===== src/rtl/board_dealer.sv =====
// Deals a shuffled 8-pair card layout for the 16-cell memory board.
// Fisher-Yates driven by a free-running LFSR, streamed out as cell writes, then committed.
module board_dealer #(
  parameter int unsigned NCARDS       = 16,
  parameter int unsigned LABEL_W      = 4,
  parameter logic [15:0] DEFAULT_SEED = 16'hACE1
) (
  input  logic                        clk,
  input  logic                        rst,
  input  logic                        start,
  input  logic                        seed_load,
  input  logic [15:0]                 seed,
  output logic                        busy,
  output logic                        done,
  output logic                        wr_en,
  output logic [3:0]                  wr_idx,
  output logic [LABEL_W-1:0]          wr_label,
  output logic [NCARDS*LABEL_W-1:0]   labels
);

  // Cell 0 sits in the low nibble.
  localparam logic [63:0] DefaultLayout = 64'h2518_4736_8765_4231;

  typedef enum logic [2:0] {StIdle, StInit, StDraw, StSwap, StEmit, StCommit} state_e;

  state_e               state_q, state_d;
  logic [15:0]          lfsr_q;
  logic [3:0]           i_q, i_d;
  logic [3:0]           j_q, j_d;
  logic [3:0]           idx_q, idx_d;
  logic [3:0]           mask;
  logic [3:0]           r;
  logic [LABEL_W-1:0]   work_q [NCARDS];

  function automatic logic [LABEL_W-1:0] default_label(input int unsigned k);
    return LABEL_W'(DefaultLayout[4*k +: 4]);
  endfunction

  // Free-running in every state, so the shuffle depends on when start arrives.
  always_ff @(posedge clk or negedge rst) begin
    if (!rst) begin
      lfsr_q <= DEFAULT_SEED;
    end else if (seed_load) begin
      lfsr_q <= (seed == 16'd0) ? DEFAULT_SEED : seed;
    end else begin
      lfsr_q <= {lfsr_q[14:0], lfsr_q[15] ^ lfsr_q[13] ^ lfsr_q[12] ^ lfsr_q[10]};
    end
  end

  always_comb begin
    if (i_q[3])      mask = 4'hF;
    else if (i_q[2]) mask = 4'h7;
    else if (i_q[1]) mask = 4'h3;
    else             mask = 4'h1;
  end

  assign r = lfsr_q[3:0] & mask;

  always_comb begin
    state_d = state_q;
    i_d     = i_q;
    j_d     = j_q;
    idx_d   = idx_q;
    case (state_q)
      StIdle: begin
        if (start) state_d = StInit;
      end
      StInit: begin
        i_d     = 4'(NCARDS - 1);
        state_d = StDraw;
      end
      StDraw: begin
        // Out-of-range draws are rejected rather than folded, keeping the shuffle unbiased.
        if (r <= i_q) begin
          j_d     = r;
          state_d = StSwap;
        end
      end
      StSwap: begin
        if (i_q == 4'd1) begin
          idx_d   = 4'd0;
          state_d = StEmit;
        end else begin
          i_d     = i_q - 4'd1;
          state_d = StDraw;
        end
      end
      StEmit: begin
        if (idx_q == 4'(NCARDS - 1)) state_d = StCommit;
        else                         idx_d   = idx_q + 4'd1;
      end
      StCommit: state_d = StIdle;
      default:  state_d = StIdle;
    endcase
  end

  always_ff @(posedge clk or negedge rst) begin
    if (!rst) begin
      state_q <= StIdle;
      i_q     <= '0;
      j_q     <= '0;
      idx_q   <= '0;
    end else begin
      state_q <= state_d;
      i_q     <= i_d;
      j_q     <= j_d;
      idx_q   <= idx_d;
    end
  end

  always_ff @(posedge clk or negedge rst) begin
    if (!rst) begin
      for (int k = 0; k < NCARDS; k++) work_q[k] <= default_label(k);
    end else if (state_q == StInit) begin
      for (int k = 0; k < NCARDS; k++) work_q[k] <= LABEL_W'((k >> 1) + 1);
    end else if (state_q == StSwap) begin
      work_q[i_q] <= work_q[j_q];
      work_q[j_q] <= work_q[i_q];
    end
  end

  always_ff @(posedge clk or negedge rst) begin
    if (!rst) begin
      for (int k = 0; k < NCARDS; k++) labels[k*LABEL_W +: LABEL_W] <= default_label(k);
    end else if (state_q == StCommit) begin
      for (int k = 0; k < NCARDS; k++) labels[k*LABEL_W +: LABEL_W] <= work_q[k];
    end
  end

  always_comb begin
    busy     = (state_q == StInit) || (state_q == StDraw) ||
               (state_q == StSwap) || (state_q == StEmit);
    done     = (state_q == StCommit);
    wr_en    = (state_q == StEmit);
    wr_idx   = wr_en ? idx_q : 4'd0;
    wr_label = wr_en ? work_q[idx_q] : '0;
  end

endmodule


===== config.mk =====
export PLATFORM = asap7
export DESIGN_NAME = board_dealer
export DESIGN_NICKNAME = d
export VERILOG_FILES = /design/src/rtl/board_dealer.sv
export SDC_FILE = /design/constraint.sdc
export NUM_CORES = 1
export LEC_CHECK = 0
export BUFFER_PORTS_ARGS = -buffer_cell BUFx3_ASAP7_75t_R
export CAP_MARGIN = 20
export CORE_UTILIZATION = 54
export CORNER = WC
export CTS_BUF_LIST = BUFx2_ASAP7_75t_R BUFx4_ASAP7_75t_R BUFx8_ASAP7_75t_R
export CTS_CLUSTER_SIZE = 24
export DETAILED_ROUTE_END_ITERATION = 7
export PLACE_DENSITY = 0.75
export SYNTH_ARGS = -nofsm -noshare
export SYNTH_HDL_FRONTEND = slang
export SYNTH_SLANG_ARGS = --single-unit

===== constraint.sdc =====
# times in ps, capacitances in fF
create_clock -name clk -period 1300 [get_ports clk]
set_clock_uncertainty 10 [all_clocks]
set_input_delay 325 -clock clk [delete_from_list [all_inputs] [get_ports clk]]
set_output_delay 325 -clock clk [all_outputs]
set_load 2 [all_outputs]

===== asap7_excerpts/config.mk =====
# Excerpt of asap7/config.mk
# The design's config.mk overrides what is set with ?=.
export DONT_USE_CELLS          = *x1p*_ASAP7* *xp*_ASAP7*
export DONT_USE_CELLS          += SDF* ICG*
export IO_PLACER_H             ?= M4
export IO_PLACER_V             ?= M5
export MIN_ROUTING_LAYER       ?= M2
export MIN_CLK_ROUTING_LAYER   ?= M4
export MAX_ROUTING_LAYER       ?= M7

===== asap7_excerpts/tech.lef =====
# Excerpt of asap7/lef/asap7_tech_1x_201209.lef
LAYER M2
  TYPE ROUTING ;
  DIRECTION HORIZONTAL ;
  WIDTH 0.018 ;
  PITCH 0.045 0.036 ;
END M2
LAYER M3
  TYPE ROUTING ;
  DIRECTION VERTICAL ;
  PITCH 0.036 ;
  WIDTH 0.018 ;
END M3
LAYER M4
  TYPE ROUTING ;
  DIRECTION HORIZONTAL ;
  PITCH 0.048 ;
  WIDTH 0.024 ;
END M4
LAYER M5
  TYPE ROUTING ;
  DIRECTION VERTICAL ;
  PITCH 0.048 ;
  WIDTH 0.024 ;
END M5
LAYER M6
  TYPE ROUTING ;
  DIRECTION HORIZONTAL ;
  PITCH 0.064 ;
  WIDTH 0.032 ;
END M6
LAYER M7
  TYPE ROUTING ;
  DIRECTION VERTICAL ;
  PITCH 0.064 ;
  WIDTH 0.032 ;
  TYPE ROUTING ;
  DIRECTION VERTICAL ;
END M7
# Excerpt of asap7/lef/asap7sc7p5t_28_R_1x_220121a.lef
SITE asap7sc7p5t
  CLASS CORE ;
  SIZE 0.054 BY 0.270 ;
END asap7sc7p5t

===== asap7_excerpts/setRC.tcl =====
# Excerpt of asap7/setRC.tcl
# kohm/um and fF/um, for estimates until the routed wires are extracted.
set_layer_rc -layer M2 -resistance 4.62311E-02 -capacitance 1.84542E-01
set_layer_rc -layer M3 -resistance 3.63251E-02 -capacitance 1.53955E-01
set_layer_rc -layer M4 -resistance 2.03083E-02 -capacitance 1.89434E-01
set_layer_rc -layer M5 -resistance 1.93005E-02 -capacitance 1.71593E-01
set_layer_rc -layer M6 -resistance 1.18619E-02 -capacitance 1.76146E-01
set_layer_rc -layer M7 -resistance 1.25311E-02 -capacitance 1.47030E-01
set_wire_rc -signal -resistance 3.23151E-02 -capacitance 1.73323E-01
set_wire_rc -clock -resistance 5.13971E-02 -capacitance 1.44549E-01

===== asap7_excerpts/cells.lib =====
/* An excerpt, not the whole library; the values are those that the flow read. It holds, for a
   selection of cell families, the type with the most instances after synthesis of the first run. It
   also covers part of the worst setup path after synthesis of the first run. Delay tables are given
   for some arcs of that path, cut to the rows and columns near its slews and loads. Where several
   tables fit an arc's edges, the slowest sets its delay; tables that set no delay on this path are
   left out. All files have the units and conditions of the first. Other cells, attributes and
   tables are omitted. */
/* asap7/lib/NLDM/asap7sc7p5t_AO_RVT_SS_nldm_211120.lib.gz */
library (asap7sc7p5t_AO_RVT_SS_nldm_211120) {
  delay_model : table_lookup;
  capacitive_load_unit (1,ff);
  leakage_power_unit : "1pW";
  time_unit : "1ps";
  voltage_unit : "1V";
  nom_temperature : 100;
  nom_voltage : 0.63;
  operating_conditions (PVT_0P63V_100C) {
    process : 1;
    temperature : 100;
    voltage : 0.63;
  }
  lu_table_template (delay_template_7x7_x1) {
    variable_1 : input_net_transition;
    variable_2 : total_output_net_capacitance;
  }
  cell (AO32x1_ASAP7_75t_R) {
    area : 0.11664;
    pin (Y) {
      direction : output;
      function : "(A1 * A2 * A3) + (B1 * B2)";
      timing () {
        related_pin : "B1";
        timing_sense : positive_unate;
        timing_type : combinational;
        when : "(A1 * A2 * !A3 * B2)";
        cell_rise (delay_template_7x7_x1) {
          index_1 ("5, 10, 20");
          index_2 ("0.72, 1.44, 2.88");
          values ( \
            "32.9091, 39.0274, 49.4927", \
            "34.4663, 40.7022, 51.1411", \
            "37.7144, 43.8297, 54.2877" \
          );
        }
      }
    }
    pin (A1) {
      direction : input;
      capacitance : 0.466978;
    }
    pin (A2) {
      direction : input;
      capacitance : 0.382854;
    }
    pin (A3) {
      direction : input;
      capacitance : 0.431154;
    }
    pin (B1) {
      direction : input;
      capacitance : 0.415392;
    }
    pin (B2) {
      direction : input;
      capacitance : 0.373094;
    }
  }
}
/* asap7/lib/NLDM/asap7sc7p5t_INVBUF_RVT_SS_nldm_220122.lib.gz */
library (asap7sc7p5t_INVBUF_RVT_SS_nldm_211120) {
  lu_table_template (delay_template_7x7_x1) {
    variable_1 : input_net_transition;
    variable_2 : total_output_net_capacitance;
  }
  cell (BUFx2_ASAP7_75t_R) {
    area : 0.0729;
    pin (Y) {
      direction : output;
      function : "A";
      timing () {
        related_pin : "A";
        timing_sense : positive_unate;
        timing_type : combinational;
        cell_rise (delay_template_7x7_x1) {
          index_1 ("10, 20, 40, 80, 160");
          index_2 ("1.44, 2.88, 5.76, 11.52, 23.04");
          values ( \
            "26.3042, 31.6256, 41.1868, 59.9505, 96.839", \
            "29.897, 35.1704, 44.8399, 63.53, 100.531", \
            "36.702, 41.9959, 51.6744, 70.2806, 107.291", \
            "46.8935, 52.3365, 62.1418, 80.8792, 117.768", \
            "60.9308, 66.7068, 76.5867, 95.437, 132.318" \
          );
        }
      }
    }
    pin (A) {
      direction : input;
      capacitance : 0.5065;
    }
  }
  cell (INVx1_ASAP7_75t_R) {
    area : 0.04374;
    leakage_power () {
      value : 707.158;
    }
    pin (Y) {
      direction : output;
      function : "!A";
      timing () {
        related_pin : "A";
        timing_sense : negative_unate;
        timing_type : combinational;
        cell_rise (delay_template_7x7_x1) {
          index_1 ("20, 40");
          index_2 ("1.44, 2.88");
          values ( \
            "20.0288, 29.3156", \
            "26.8262, 36.9058" \
          );
        }
      }
    }
    pin (A) {
      direction : input;
      capacitance : 0.578766;
    }
  }
}
/* asap7/lib/NLDM/asap7sc7p5t_OA_RVT_SS_nldm_211120.lib.gz */
library (asap7sc7p5t_OA_RVT_SS_nldm_211120) {
  cell (OA21x2_ASAP7_75t_R) {
    area : 0.10206;
    leakage_power () {
      value : 2495.68;
    }
    pin (Y) {
      direction : output;
      function : "(A1 * B) + (A2 * B)";
    }
    pin (A1) {
      direction : input;
      capacitance : 0.513005;
    }
    pin (A2) {
      direction : input;
      capacitance : 0.542924;
    }
    pin (B) {
      direction : input;
      capacitance : 0.531608;
    }
  }
}
/* asap7/lib/NLDM/asap7sc7p5t_SEQ_RVT_SS_nldm_220123.lib */
library (asap7sc7p5t_SEQ_RVT_SS_nldm_220123) {
  cell (DFFASRHQNx1_ASAP7_75t_R) {
    area : 0.37908;
    leakage_power () {
      value : 4004.39;
    }
    pin (QN) {
      direction : output;
      function : "IQN";
    }
    pin (CLK) {
      direction : input;
      capacitance : 0.433982;
    }
    pin (D) {
      direction : input;
      capacitance : 0.527811;
    }
    pin (RESETN) {
      direction : input;
      capacitance : 0.704025;
    }
    pin (SETN) {
      direction : input;
      capacitance : 1.02641;
    }
    ff (IQN,IQNN) {
      clear : "!SETN";
      clocked_on : "CLK";
      next_state : "!D";
      preset : "!RESETN";
    }
  }
}
/* asap7/lib/NLDM/asap7sc7p5t_SIMPLE_RVT_SS_nldm_211120.lib.gz */
library (asap7sc7p5t_SIMPLE_RVT_SS_nldm_211120) {
  lu_table_template (delay_template_7x7_x1) {
    variable_1 : input_net_transition;
    variable_2 : total_output_net_capacitance;
  }
  cell (NAND2x1_ASAP7_75t_R) {
    area : 0.08748;
    leakage_power () {
      value : 1019.9;
    }
    pin (Y) {
      direction : output;
      function : "(!A) + (!B)";
    }
    pin (A) {
      direction : input;
      capacitance : 0.924899;
    }
    pin (B) {
      direction : input;
      capacitance : 0.924444;
    }
  }
  cell (OR3x1_ASAP7_75t_R) {
    area : 0.08748;
    pin (Y) {
      direction : output;
      function : "(A) + (B) + (C)";
      timing () {
        related_pin : "C";
        timing_sense : positive_unate;
        timing_type : combinational;
        cell_fall (delay_template_7x7_x1) {
          index_1 ("20, 40, 80");
          index_2 ("1.44, 2.88");
          values ( \
            "51.8108, 60.8392", \
            "55.4759, 64.4735", \
            "61.5917, 70.8082" \
          );
        }
      }
    }
    pin (A) {
      direction : input;
      capacitance : 0.549179;
    }
    pin (B) {
      direction : input;
      capacitance : 0.510903;
    }
    pin (C) {
      direction : input;
      capacitance : 0.511424;
    }
  }
}

Cells and area after synthesis of the first run, for the excerpt's cell types
{ "synth_cells_by_type": {"columns": ["cell", "n", "total_area_um2"], "rows": [
  ["NAND2x1", 196, 17.146],
  ["DFFASRHQNx1", 159, 60.274],
  ["INVx1", 150, 6.561],
  ["OA21x2", 100, 10.206],
  ["BUFx2", 86, 6.269],
  ["OR3x1", 49, 4.287],
  ["AO32x1", 36, 4.199],
  ["other types (27)", 372, 40.503],
  ["all cells", 1148, 149.445]
]} }

Worst setup path after synthesis of the first run, arc by arc
No wires, ideal clock.
{ "synth_path_start": {"path_type": "register to output", "launch_clk_at_ps": 0.0} }
{ "synth_arcs": {"columns": ["cell", "pins", "edges", "in_slew_ps", "load_cap_fF", "cell_delay_ps"], "rows": [
  ["DFFASRHQNx1", "CLK->QN", "rise->rise", 0.0, 3.44, 99.5],
  ["INVx1", "A->Y", "rise->fall", 69.7, 3.27, 43.1],
  ["OR3x1", "C->Y", "fall->fall", 47.7, 2.49, 63.2],
  ["INVx1", "A->Y", "fall->rise", 37.0, 2.65, 34.2],
  ["BUFx2", "A->Y", "rise->rise", 45.7, 6.58, 55.8],
  ["AND2x2", "B->Y", "rise->rise", 52.3, 1.25, 41.2],
  ["AO32x1", "B1->Y", "rise->rise", 19.0, 0.51, 35.6],
  ["BUFx2", "A->Y", "rise->rise", 18.7, 2.00, 31.5]
]} }
{ "synth_capture": {"arrival_ps": 404.2, "required_time_ps": 965.0, "slack_ps": 560.8} }

==> impl_metrics.toml, run 1 <==
[power_and_ir_drop]
combPwrFrac = 0.561
power.density_nw_per_um2 = 3670
p_switching_uw = 290.4
leakagePower_nw = 1770
p_sw_frac = 0.4785
seqPwrFrac = 0.303
finalPower_uw = 607.0
clock_power_share = 0.135
p_int_uw = 314.8
ir_drop_uv = 1688

[synth]
synthSimpleGateAreaFrac = 0.2260
yosys.area.top_type = "DFFASRHQNx1"
synth-xor-area-share = 0.003220
ys.flop_type = "DFFASRHQNx1"
synth_cell_types = 34
synth_seq_cells = 159
synth.area.top_cells = "DFFASRHQNx1, NAND2x1, OA211x2"
yosysMostFrequentCell = "NAND2x1"
synth_compound_area_frac = 0.2669
synth_adder_area_share = 0
yosysWarningCount = 1
netlist_area_um2 = 149.4
async_flop_share = 1.000
syn_avg_cell_area_um2 = 0.1302
ys_seq_area_frac = 0.4033
synth_top_area_share = 0.4033
synth_comb_area_leader = "compound AO/OA/AOI/OAI gates"
synth_common_cells = "NAND2x1, DFFASRHQNx1, INVx1"
netlist_instances = 1148

[clock_network]
postCtsSetupBuffers = 0
htree_num_levels = 4
holdBufCountCts = 0
ctsResizeCount = 0
clkLatencyLatePin_ps = 122
path_clk_slew_ps = 30
cts_sinks = 159
clk_path_buf_depth = 2
cts_tree = "built"
cts_root_buf = "BUFx4"
numCtsBuffers = 17

[place]
place_inst = 1431
gp_congestion = 0.6614
io_buffers = 94
detailedPlace.worstSlack_ps = 437.4
dpl.hpwl_mm = 2.645
dpl_cell_area_um2 = 161.0

[detailed_routing]
ant_nets = 0
routedWlPerCell_um = 2.550
dr.pass1.iters = 6
via_count = 11914
drt_iter0_drc = 548
viasPerCell = 8.144
drc = 0
routed_wl_mm = 3.731

[cells_and_area]
post-route-cell-area_um2 = 165.4
final_cells = 1463
diodes = 0
drive_gt1_frac = 0.2998
fin_nets = 1348
regArea_um2 = 60.27
multi_input_area_um2 = 74.14
syn2layout_area_growth_pct = 10.66
nFillCells = 1508

[sta]
hold_viol_final = 0
maxSlewHeadroom = 0.08697
slew_violations = 0
tightest_slew_ps = 292.2
setup_viol = 0
setup_slack_ps = 298.9
finalCriticalPeriod_ps = 1001
fin_crit_sh = 0.7701
finalSetupTns_ps = 0
rsz0062_at_grt = "no"
fmax_ghz = 0.9989

[die]
die-area_um2 = 347.3
die_width_um = 18.64
core_um2 = 273.0
initial_core_util = 0.5473
die_h_um = 18.64
design.portCount = 95
rows = 61

[critical_path]
timing.rr.end = "work_q[7]"
r2r_start = "j_q[1]"
cp-start-kind = "flip-flop"
arrival_ps = 666
end_kind = "output pin"
worst-r2r-setup-slack_ps = 545
cp.required_ps = 965
critPathKind = "reg -> out"
crit_end = "wr_label[0]"
worst_r2r_path_depth = 7
startpoint = "state_q[1]"
worst-path-max-fanout = 22

[grt]
grt_pass1_wl_mm = 5.597
first_global_vias = 10249
grt_usage = 0.1288
grt_overflow = 0
grt_max_degree = 69

[worst_hold_path]
hold_class = "reg -> reg"
hold_depth = 2

[flow_run]
maxCapViolations = 0

[outcome]
status = "complete, no violations"
## layer usage
layer	wire [um]	global-route usage
M7	0	0
M6	1	0
M5	125	0.03311
M4	596	0.04395
M3	1723	0.2418
M2	1285	0.3197
## power groups by stage
stage	sequential, mW	combinational, mW	clock, mW
2_1_floorplan	0.161	0.311	0
3_3_place_gp	0.185	0.328	0
3_5_place_dp	0.185	0.329	0
4_1_cts	0.183	0.330	0.0830
5_1_grt	0.185	0.348	0.0867
6_report	0.184	0.341	0.0821
## registers in the layout, indices dropped and copies added, names as in the netlist
name     count
idx_q        4
j_q          4
labels      64
lfsr_q      16
state_q      3
i_q          4
work_q      64
## worst max-delay path, stage by stage, from the launching register on
cell and delay [ps]:
DFFASRHQNx1 83, BUFx2 94, INVx1 73, OR3x1 74, INVx1 83, AND2x2 64
AO32x1 40, BUFx3 30
## stage by stage
stage	util	hold WS [ps]
after floorplan	-	81.41
after global placement	0.5898	82.53
after detailed placement	0.5898	83.45
after CTS	0.6057	74.82
after global routing	0.6057	78.76
final	0.6057	73.69
## area by class of cell
cell class              instances  share of cell area
clock buffers                  19             0.01843
clock inverters                13            0.007846
inverters                     151             0.04002
multi-input cells             734              0.4483
flip-flops and latches        159              0.3645
well taps                     122             0.02151
tie cells                     159             0.04205
repair buffers                106             0.05739
## kinds of logic after synthesis
logic type,count (synthesis)
buffers and inverters,254
xor gates and xnor gates,3
AOI/OAI and AO/OA,352
and+or+nand+nor,379
other,1
DFF,159
## cell usage in the layout (no fill, tap or decap), types with 7 or more instances in the layout
cell type	synthesis	layout
NAND2x1	196	196
DFFASRHQNx1	159	159
TIEHIx1	1	159
INVx1	150	150
OA21x2	100	100
OA211x2	98	98
BUFx3	9	95
AO21x1	51	51
OR3x1	49	49
AO32x1	36	36
AND3x1	36	36
AND2x2	31	31
NOR2x1	22	22
OR4x1	17	17
BUFx8	0	17
OAI21x1	14	14
OA33x2	13	13
AND4x1	13	13
AOI21x1	11	11
OAI22x1	10	10
OR2x2	9	9
AO221x1	9	9
BUFx2	86	7
## how the worst min path moves through the flow
stage	start	endpoint	slack, ps
4_1_cts	lfsr_q[4]	lfsr_q[5]	75
3_5_place_dp	lfsr_q[4]	lfsr_q[5]	83
5_1_grt	lfsr_q[4]	lfsr_q[5]	79
3_3_place_gp	lfsr_q[14]	lfsr_q[15]	83
2_1_floorplan	lfsr_q[11]	lfsr_q[12]	81
6_report	lfsr_q[4]	lfsr_q[5]	74
(Power assumes the default switching activity.)
==> inputs of run 2 (changes only) <==
Settings changed: ABC_AREA from default to 1.
Clock period 1300 ps to 1030 ps, I/O delays scaled along.
==> run 2 against run 1 <==
Net effect: power increased by 23%; worst hold slack improved by 8.6 ps; first-iteration DRC count shrank 38%; critical path depth down 1; largest cell class unchanged.
==> impl_metrics.toml, run 2 <==
[sta]
hold_ws_ps = 82.29
rsz0062_at_grt = "no"
finalCriticalPeriod_ps = 886.5
fmax_ghz = 1.128
setup_slack_ps = 143.5
finalSetupTns_ps = 0
maxSlewHeadroom = 0.2366
setup_viol = 0
hold_viol_final = 0
tightest_slew_ps = 244.3
fin_crit_sh = 0.8606
slew_violations = 0

[grt]
grt_max_degree = 88
grt_overflow = 0
grt_pass1_wl_mm = 6.238
first_global_vias = 10869
grt_usage = 0.1313

[detailed_routing]
dr.pass1.iters = 5
drt_iter0_drc = 342
ant_nets = 0
routed_wl_mm = 4.135
routedWlPerCell_um = 2.444
drc = 0
viasPerCell = 7.326
via_count = 12395

[worst_hold_path]
hold_depth = 3
min_from = "lfsr_q[5]"
hold_class = "reg -> reg"
hold_end = "lfsr_q[6]"

[clock_network]
htree_num_levels = 4
postCtsSetupBuffers = 0
clk_path_buf_depth = 2
cts_sinks = 159
clkLatencyLatePin_ps = 122
holdBufCountCts = 0
cts_tree = "built"
cts_root_buf = "BUFx4"
numCtsBuffers = 17
path_clk_slew_ps = 30
ctsResizeCount = 0

[critical_path]
cp-start-kind = "flip-flop"
critPathKind = "reg -> out"
r2r_start = "j_q[1]"
worst-path-max-fanout = 20
arrival_ps = 619
worst_r2r_path_depth = 8
timing.rr.end = "work_q[29]"
worst-r2r-setup-slack_ps = 325
end_kind = "output pin"
cp.required_ps = 763

[place]
detailedPlace.worstSlack_ps = 283.8
io_buffers = 94
gp_congestion = 0.6582
place_inst = 1660
dpl.hpwl_mm = 3.085

[cells_and_area]
multi_input_area_um2 = 91.81
fin_nets = 1571
drive_gt1_frac = 0.1535
largestRegisters = "labels x64, work_q x64, lfsr_q x16"
diodes = 0
final_common_cell = "NOR2x1"
regArea_um2 = 60.27
syn2layout_area_growth_pct = 10.77
final_cell_mix = "NOR2x1, INVx1, AOI21x1, DFFASRHQNx1, TIEHIx1"
final_cells = 1692
nFillCells = 1682
final_util = 0.6127

[synth]
synth_common_cells = "NOR2x1, INVx1, AOI21x1"
netlist_instances = 1331
yosysWarningCount = 1
yosys.area.top_type = "DFFASRHQNx1"
yosysMostFrequentCell = "NOR2x1"
synth_top_area_share = 0.3593
netlist_area_um2 = 167.8
synth_seq_cells = 159
synth.area.top_cells = "DFFASRHQNx1, NOR2x1, AOI21x1"
async_flop_share = 1.000
syn_avg_cell_area_um2 = 0.1260
ys_seq_area_frac = 0.3593
ys.flop_type = "DFFASRHQNx1"
synth_cell_types = 35

[die]
die-area_um2 = 385.1
initial_core_util = 0.5532
die_h_um = 19.63
core_um2 = 303.3
die_width_um = 19.63
rows = 64
design.portCount = 95

[outcome]
status = "complete, no violations"

[power_and_ir_drop]
power.density_nw_per_um2 = 4027
leakagePower_nw = 2054
ir_drop_uv = 1758

[flow_run]
maxCapViolations = 0
-- run 2: worst max-delay path: stages (launching register included) --
cell	delay [ps]
DFFASRHQNx1	95
INVx1	116
NOR2x1	131
AO221x1	76
OAI21x1	24
OAI22x1	20
BUFx3	33
-- run 2: per-stage QoR --
stage          power, mW  cell area (um^2)
2_1_floorplan     0.5761             174.7
5_1_grt           0.7693             185.8
3_3_place_gp      0.6269             181.1
6_report          0.7484             185.8
3_5_place_dp      0.6291             181.1
4_1_cts           0.7409             185.8
-- run 2: logic make-up after synthesis --
logic type                after synthesis  synth area share
AOI/OAI and AO/OA                     437            0.2837
xor gates and xnor gates                3          0.002868
buffers and inverters                 262           0.09317
DFF                                   159            0.3593
other                                   1         0.0002607
and+or+nand+nor                       469            0.2607
-- run 2: cell type report --
cell class	instances	area share
clock buffers	19	0.01750
clock inverters	13	0.008082
inverters	201	0.04888
multi-input cells	909	0.4941
flip-flops and latches	159	0.3244
well taps	128	0.02009
tie cells	159	0.03743
repair buffers	104	0.04959
-- run 2: how the worst max path moves through the flow --
stage | start | endpoint | slack [ps] | depth (start not counted)
2_1_floorplan | idx_q[0] | wr_label[2] | 405 | 7
3_3_place_gp | idx_q[0] | wr_label[2] | 290 | 6
3_5_place_dp | idx_q[0] | wr_label[3] | 284 | 6
4_1_cts | idx_q[0] | wr_label[3] | 149 | 6
5_1_grt | idx_q[0] | wr_label[3] | 115 | 6
6_report | idx_q[0] | wr_label[2] | 144 | 6
-- run 2: report_power, final --
group          internal [mW]  switching [mW]  total, mW
Combinational          0.135           0.310      0.447
Clock                 0.0537          0.0596      0.113
Sequential             0.148          0.0398      0.188
-- run 2: routing by layer --
layer	track usage	wire length, um	vias to the layer above
M5	0.02224	81	0
M1	-	-	4536
M4	0.04148	617	79
M3	0.2544	1970	979
M6	0	0	0
M7	0	0	-
M2	0.3251	1465	6801
==> inputs of run 3 (changes only) <==
Settings changed: RECOVER_POWER from default to 100.
Clock period 1030 ps to 851 ps, I/O delays scaled along.
==> run 3 against run 2 <==
Net effect: the flow now finishes with violations (slew limit); register-to-register slack got worse by 300 ps; global-route usage increased by 0.40 points; final cell count increased by 0.18%; sequential power increased by 21%; sequential cell count unchanged; sequential share of layout area increased by 0.20 points; worst setup slack got worse by 120 ps; final area decreased by 0.63%; count of clock-buffer cells in the layout increased by 1; routed wire length increased by 2.5%; utilization decreased by 0.38 points; largest power group unchanged; highest routed layer unchanged.
==> impl_metrics.toml, run 3 (synthesis results as in run 2) <==
[critical_path]
worst_r2r_path_depth = 8
crit_end = "work_q[38]"
timing.rr.end = "work_q[38]"
arrival_ps = 900
end_kind = "flip-flop"
worst-path-max-fanout = 15
critPathKind = "reg -> reg"
cp.required_ps = 928
startpoint = "j_q[0]"
worst-r2r-setup-slack_ps = 28
cp-start-kind = "flip-flop"
r2r_start = "j_q[0]"

[cells_and_area]
final_common_cell = "NOR2x1"
fin_nets = 1574
final_util = 0.6089
diodes = 0
drive_gt1_frac = 0.1506
largestRegisters = "labels x64, work_q x64, lfsr_q x16"
final_cell_mix = "NOR2x1, INVx1, AOI21x1, DFFASRHQNx1, TIEHIx1"
syn2layout_area_growth_pct = 10.07

[die]
die-area_um2 = 385.1
rows = 64
design.portCount = 95
die_width_um = 19.63
core_um2 = 303.3
initial_core_util = 0.5532
die_h_um = 19.63

[detailed_routing]
drc = 0
dr_wl_m4_um = 655
dr.pass1.iters = 4
drt-m2-wl_mm = 1.512
wl_m3_mm = 1.982
routed.top_layer = "M5"
routed_wl_mm = 4.240
viasPerCell = 7.354
ant_nets = 0
routedWlPerCell_um = 2.501
drt_iter0_drc = 341
via_count = 12465

[place]
io_buffers = 94
gp_congestion = 0.6456
dpl.hpwl_mm = 3.139
detailedPlace.worstSlack_ps = 145.7

[grt]
grt_pass1_wl_mm = 6.390
first_global_vias = 11083
grt_overflow = 0
grt_max_degree = 95
grt_usage = 0.1352

[clock_network]
cts_root_buf = "BUFx4"
cts_tree = "built"
numCtsBuffers = 17
htree_num_levels = 4
clk_path_buf_depth = 2
cts_sinks = 159
path_clk_slew_ps = 28
clkLatencyLatePin_ps = 122

[flow_run]
maxCapViolations = 0

[power_and_ir_drop]
power.density_nw_per_um2 = 4897
ir_drop_uv = 2410
leakagePower_nw = 1975

[sta]
rsz0062_at_grt = "no"
finalSetupTns_ps = 0
setup_viol = 0
fin_crit_sh = 0.9677
hold_viol_final = 0
setup_slack_ps = 27.52
slew_violations = 164
tightest_slew_ps = 511.9
finalCriticalPeriod_ps = 823.5
maxSlewHeadroom = -0.5997
fmax_ghz = 1.214

[outcome]
violations = "slew limit"
status = "finished with violations"

[worst_hold_path]
hold_class = "reg -> reg"
==> run 3: cell type report <==
class | instances | area [um^2]
Timing Repair Buffer | 107 | 8.150
Tap cell | 128 | 3.732
Clock buffer | 20 | 3.426
Multi-Input combinational cell | 909 | 91.64
Clock inverter | 12 | 1.473
Sequential cell | 159 | 60.27
Fill cell | 1697 | 118.6
Inverter | 201 | 9.010
Tie cell | 159 | 6.955
==> run 3: per-stage QoR <==
stage	cell area, um^2	power, mW	hold WS (ps)	cells
2_1_floorplan	174.7	0.6969	82.75	1489
4_1_cts	186.2	0.9022	82.47	1695
6_report	184.7	0.9043	80.15	1695
3_5_place_dp	181.3	0.7637	85.60	1663
5_1_grt	184.7	0.9302	89.82	1695
3_3_place_gp	181.3	0.7602	86.32	1663
==> run 3: critical path, cell delays in order, from the launching register on <==
cell and delay, ps:
DFFASRHQNx1 179, INVx1 179, NOR2x1 165, INVx2 41, NOR2x1 48, INVx2 44, AO21x1 63, AOI21x1 30
AOI21x1 25
==> run 3: per-layer routing <==
layer / vias up / GRT usage
M7: - / 0
M6: 0 / 0
M5: 0 / 0.02849
M4: 89 / 0.05163
M3: 1039 / 0.2563
M2: 6795 / 0.3287
M1: 4542 / -
==> run 3: worst min-delay path by stage <==
stage | from | to | slack (ps) | cells past startpoint
final | lfsr_q[9] | lfsr_q[10] | 80 | 3
after global routing | lfsr_q[11] | lfsr_q[12] | 90 | 2
after global placement | lfsr_q[4] | lfsr_q[5] | 86 | 3
after CTS | lfsr_q[9] | lfsr_q[10] | 82 | 3
after floorplan | lfsr_q[9] | lfsr_q[10] | 83 | 3
after detailed placement | lfsr_q[4] | lfsr_q[5] | 86 | 3
==> run 3: power breakdown <==
group	internal [mW]	switching [mW]
Sequential	0.180	0.0482
Combinational	0.159	0.375
Clock	0.0681	0.0717
==> run 3: timing repair <==
action	CTS	global route
setup endpoints to repair	0	3
setup buffers	0	0
resized for setup	0	1
hold buffers	0	0
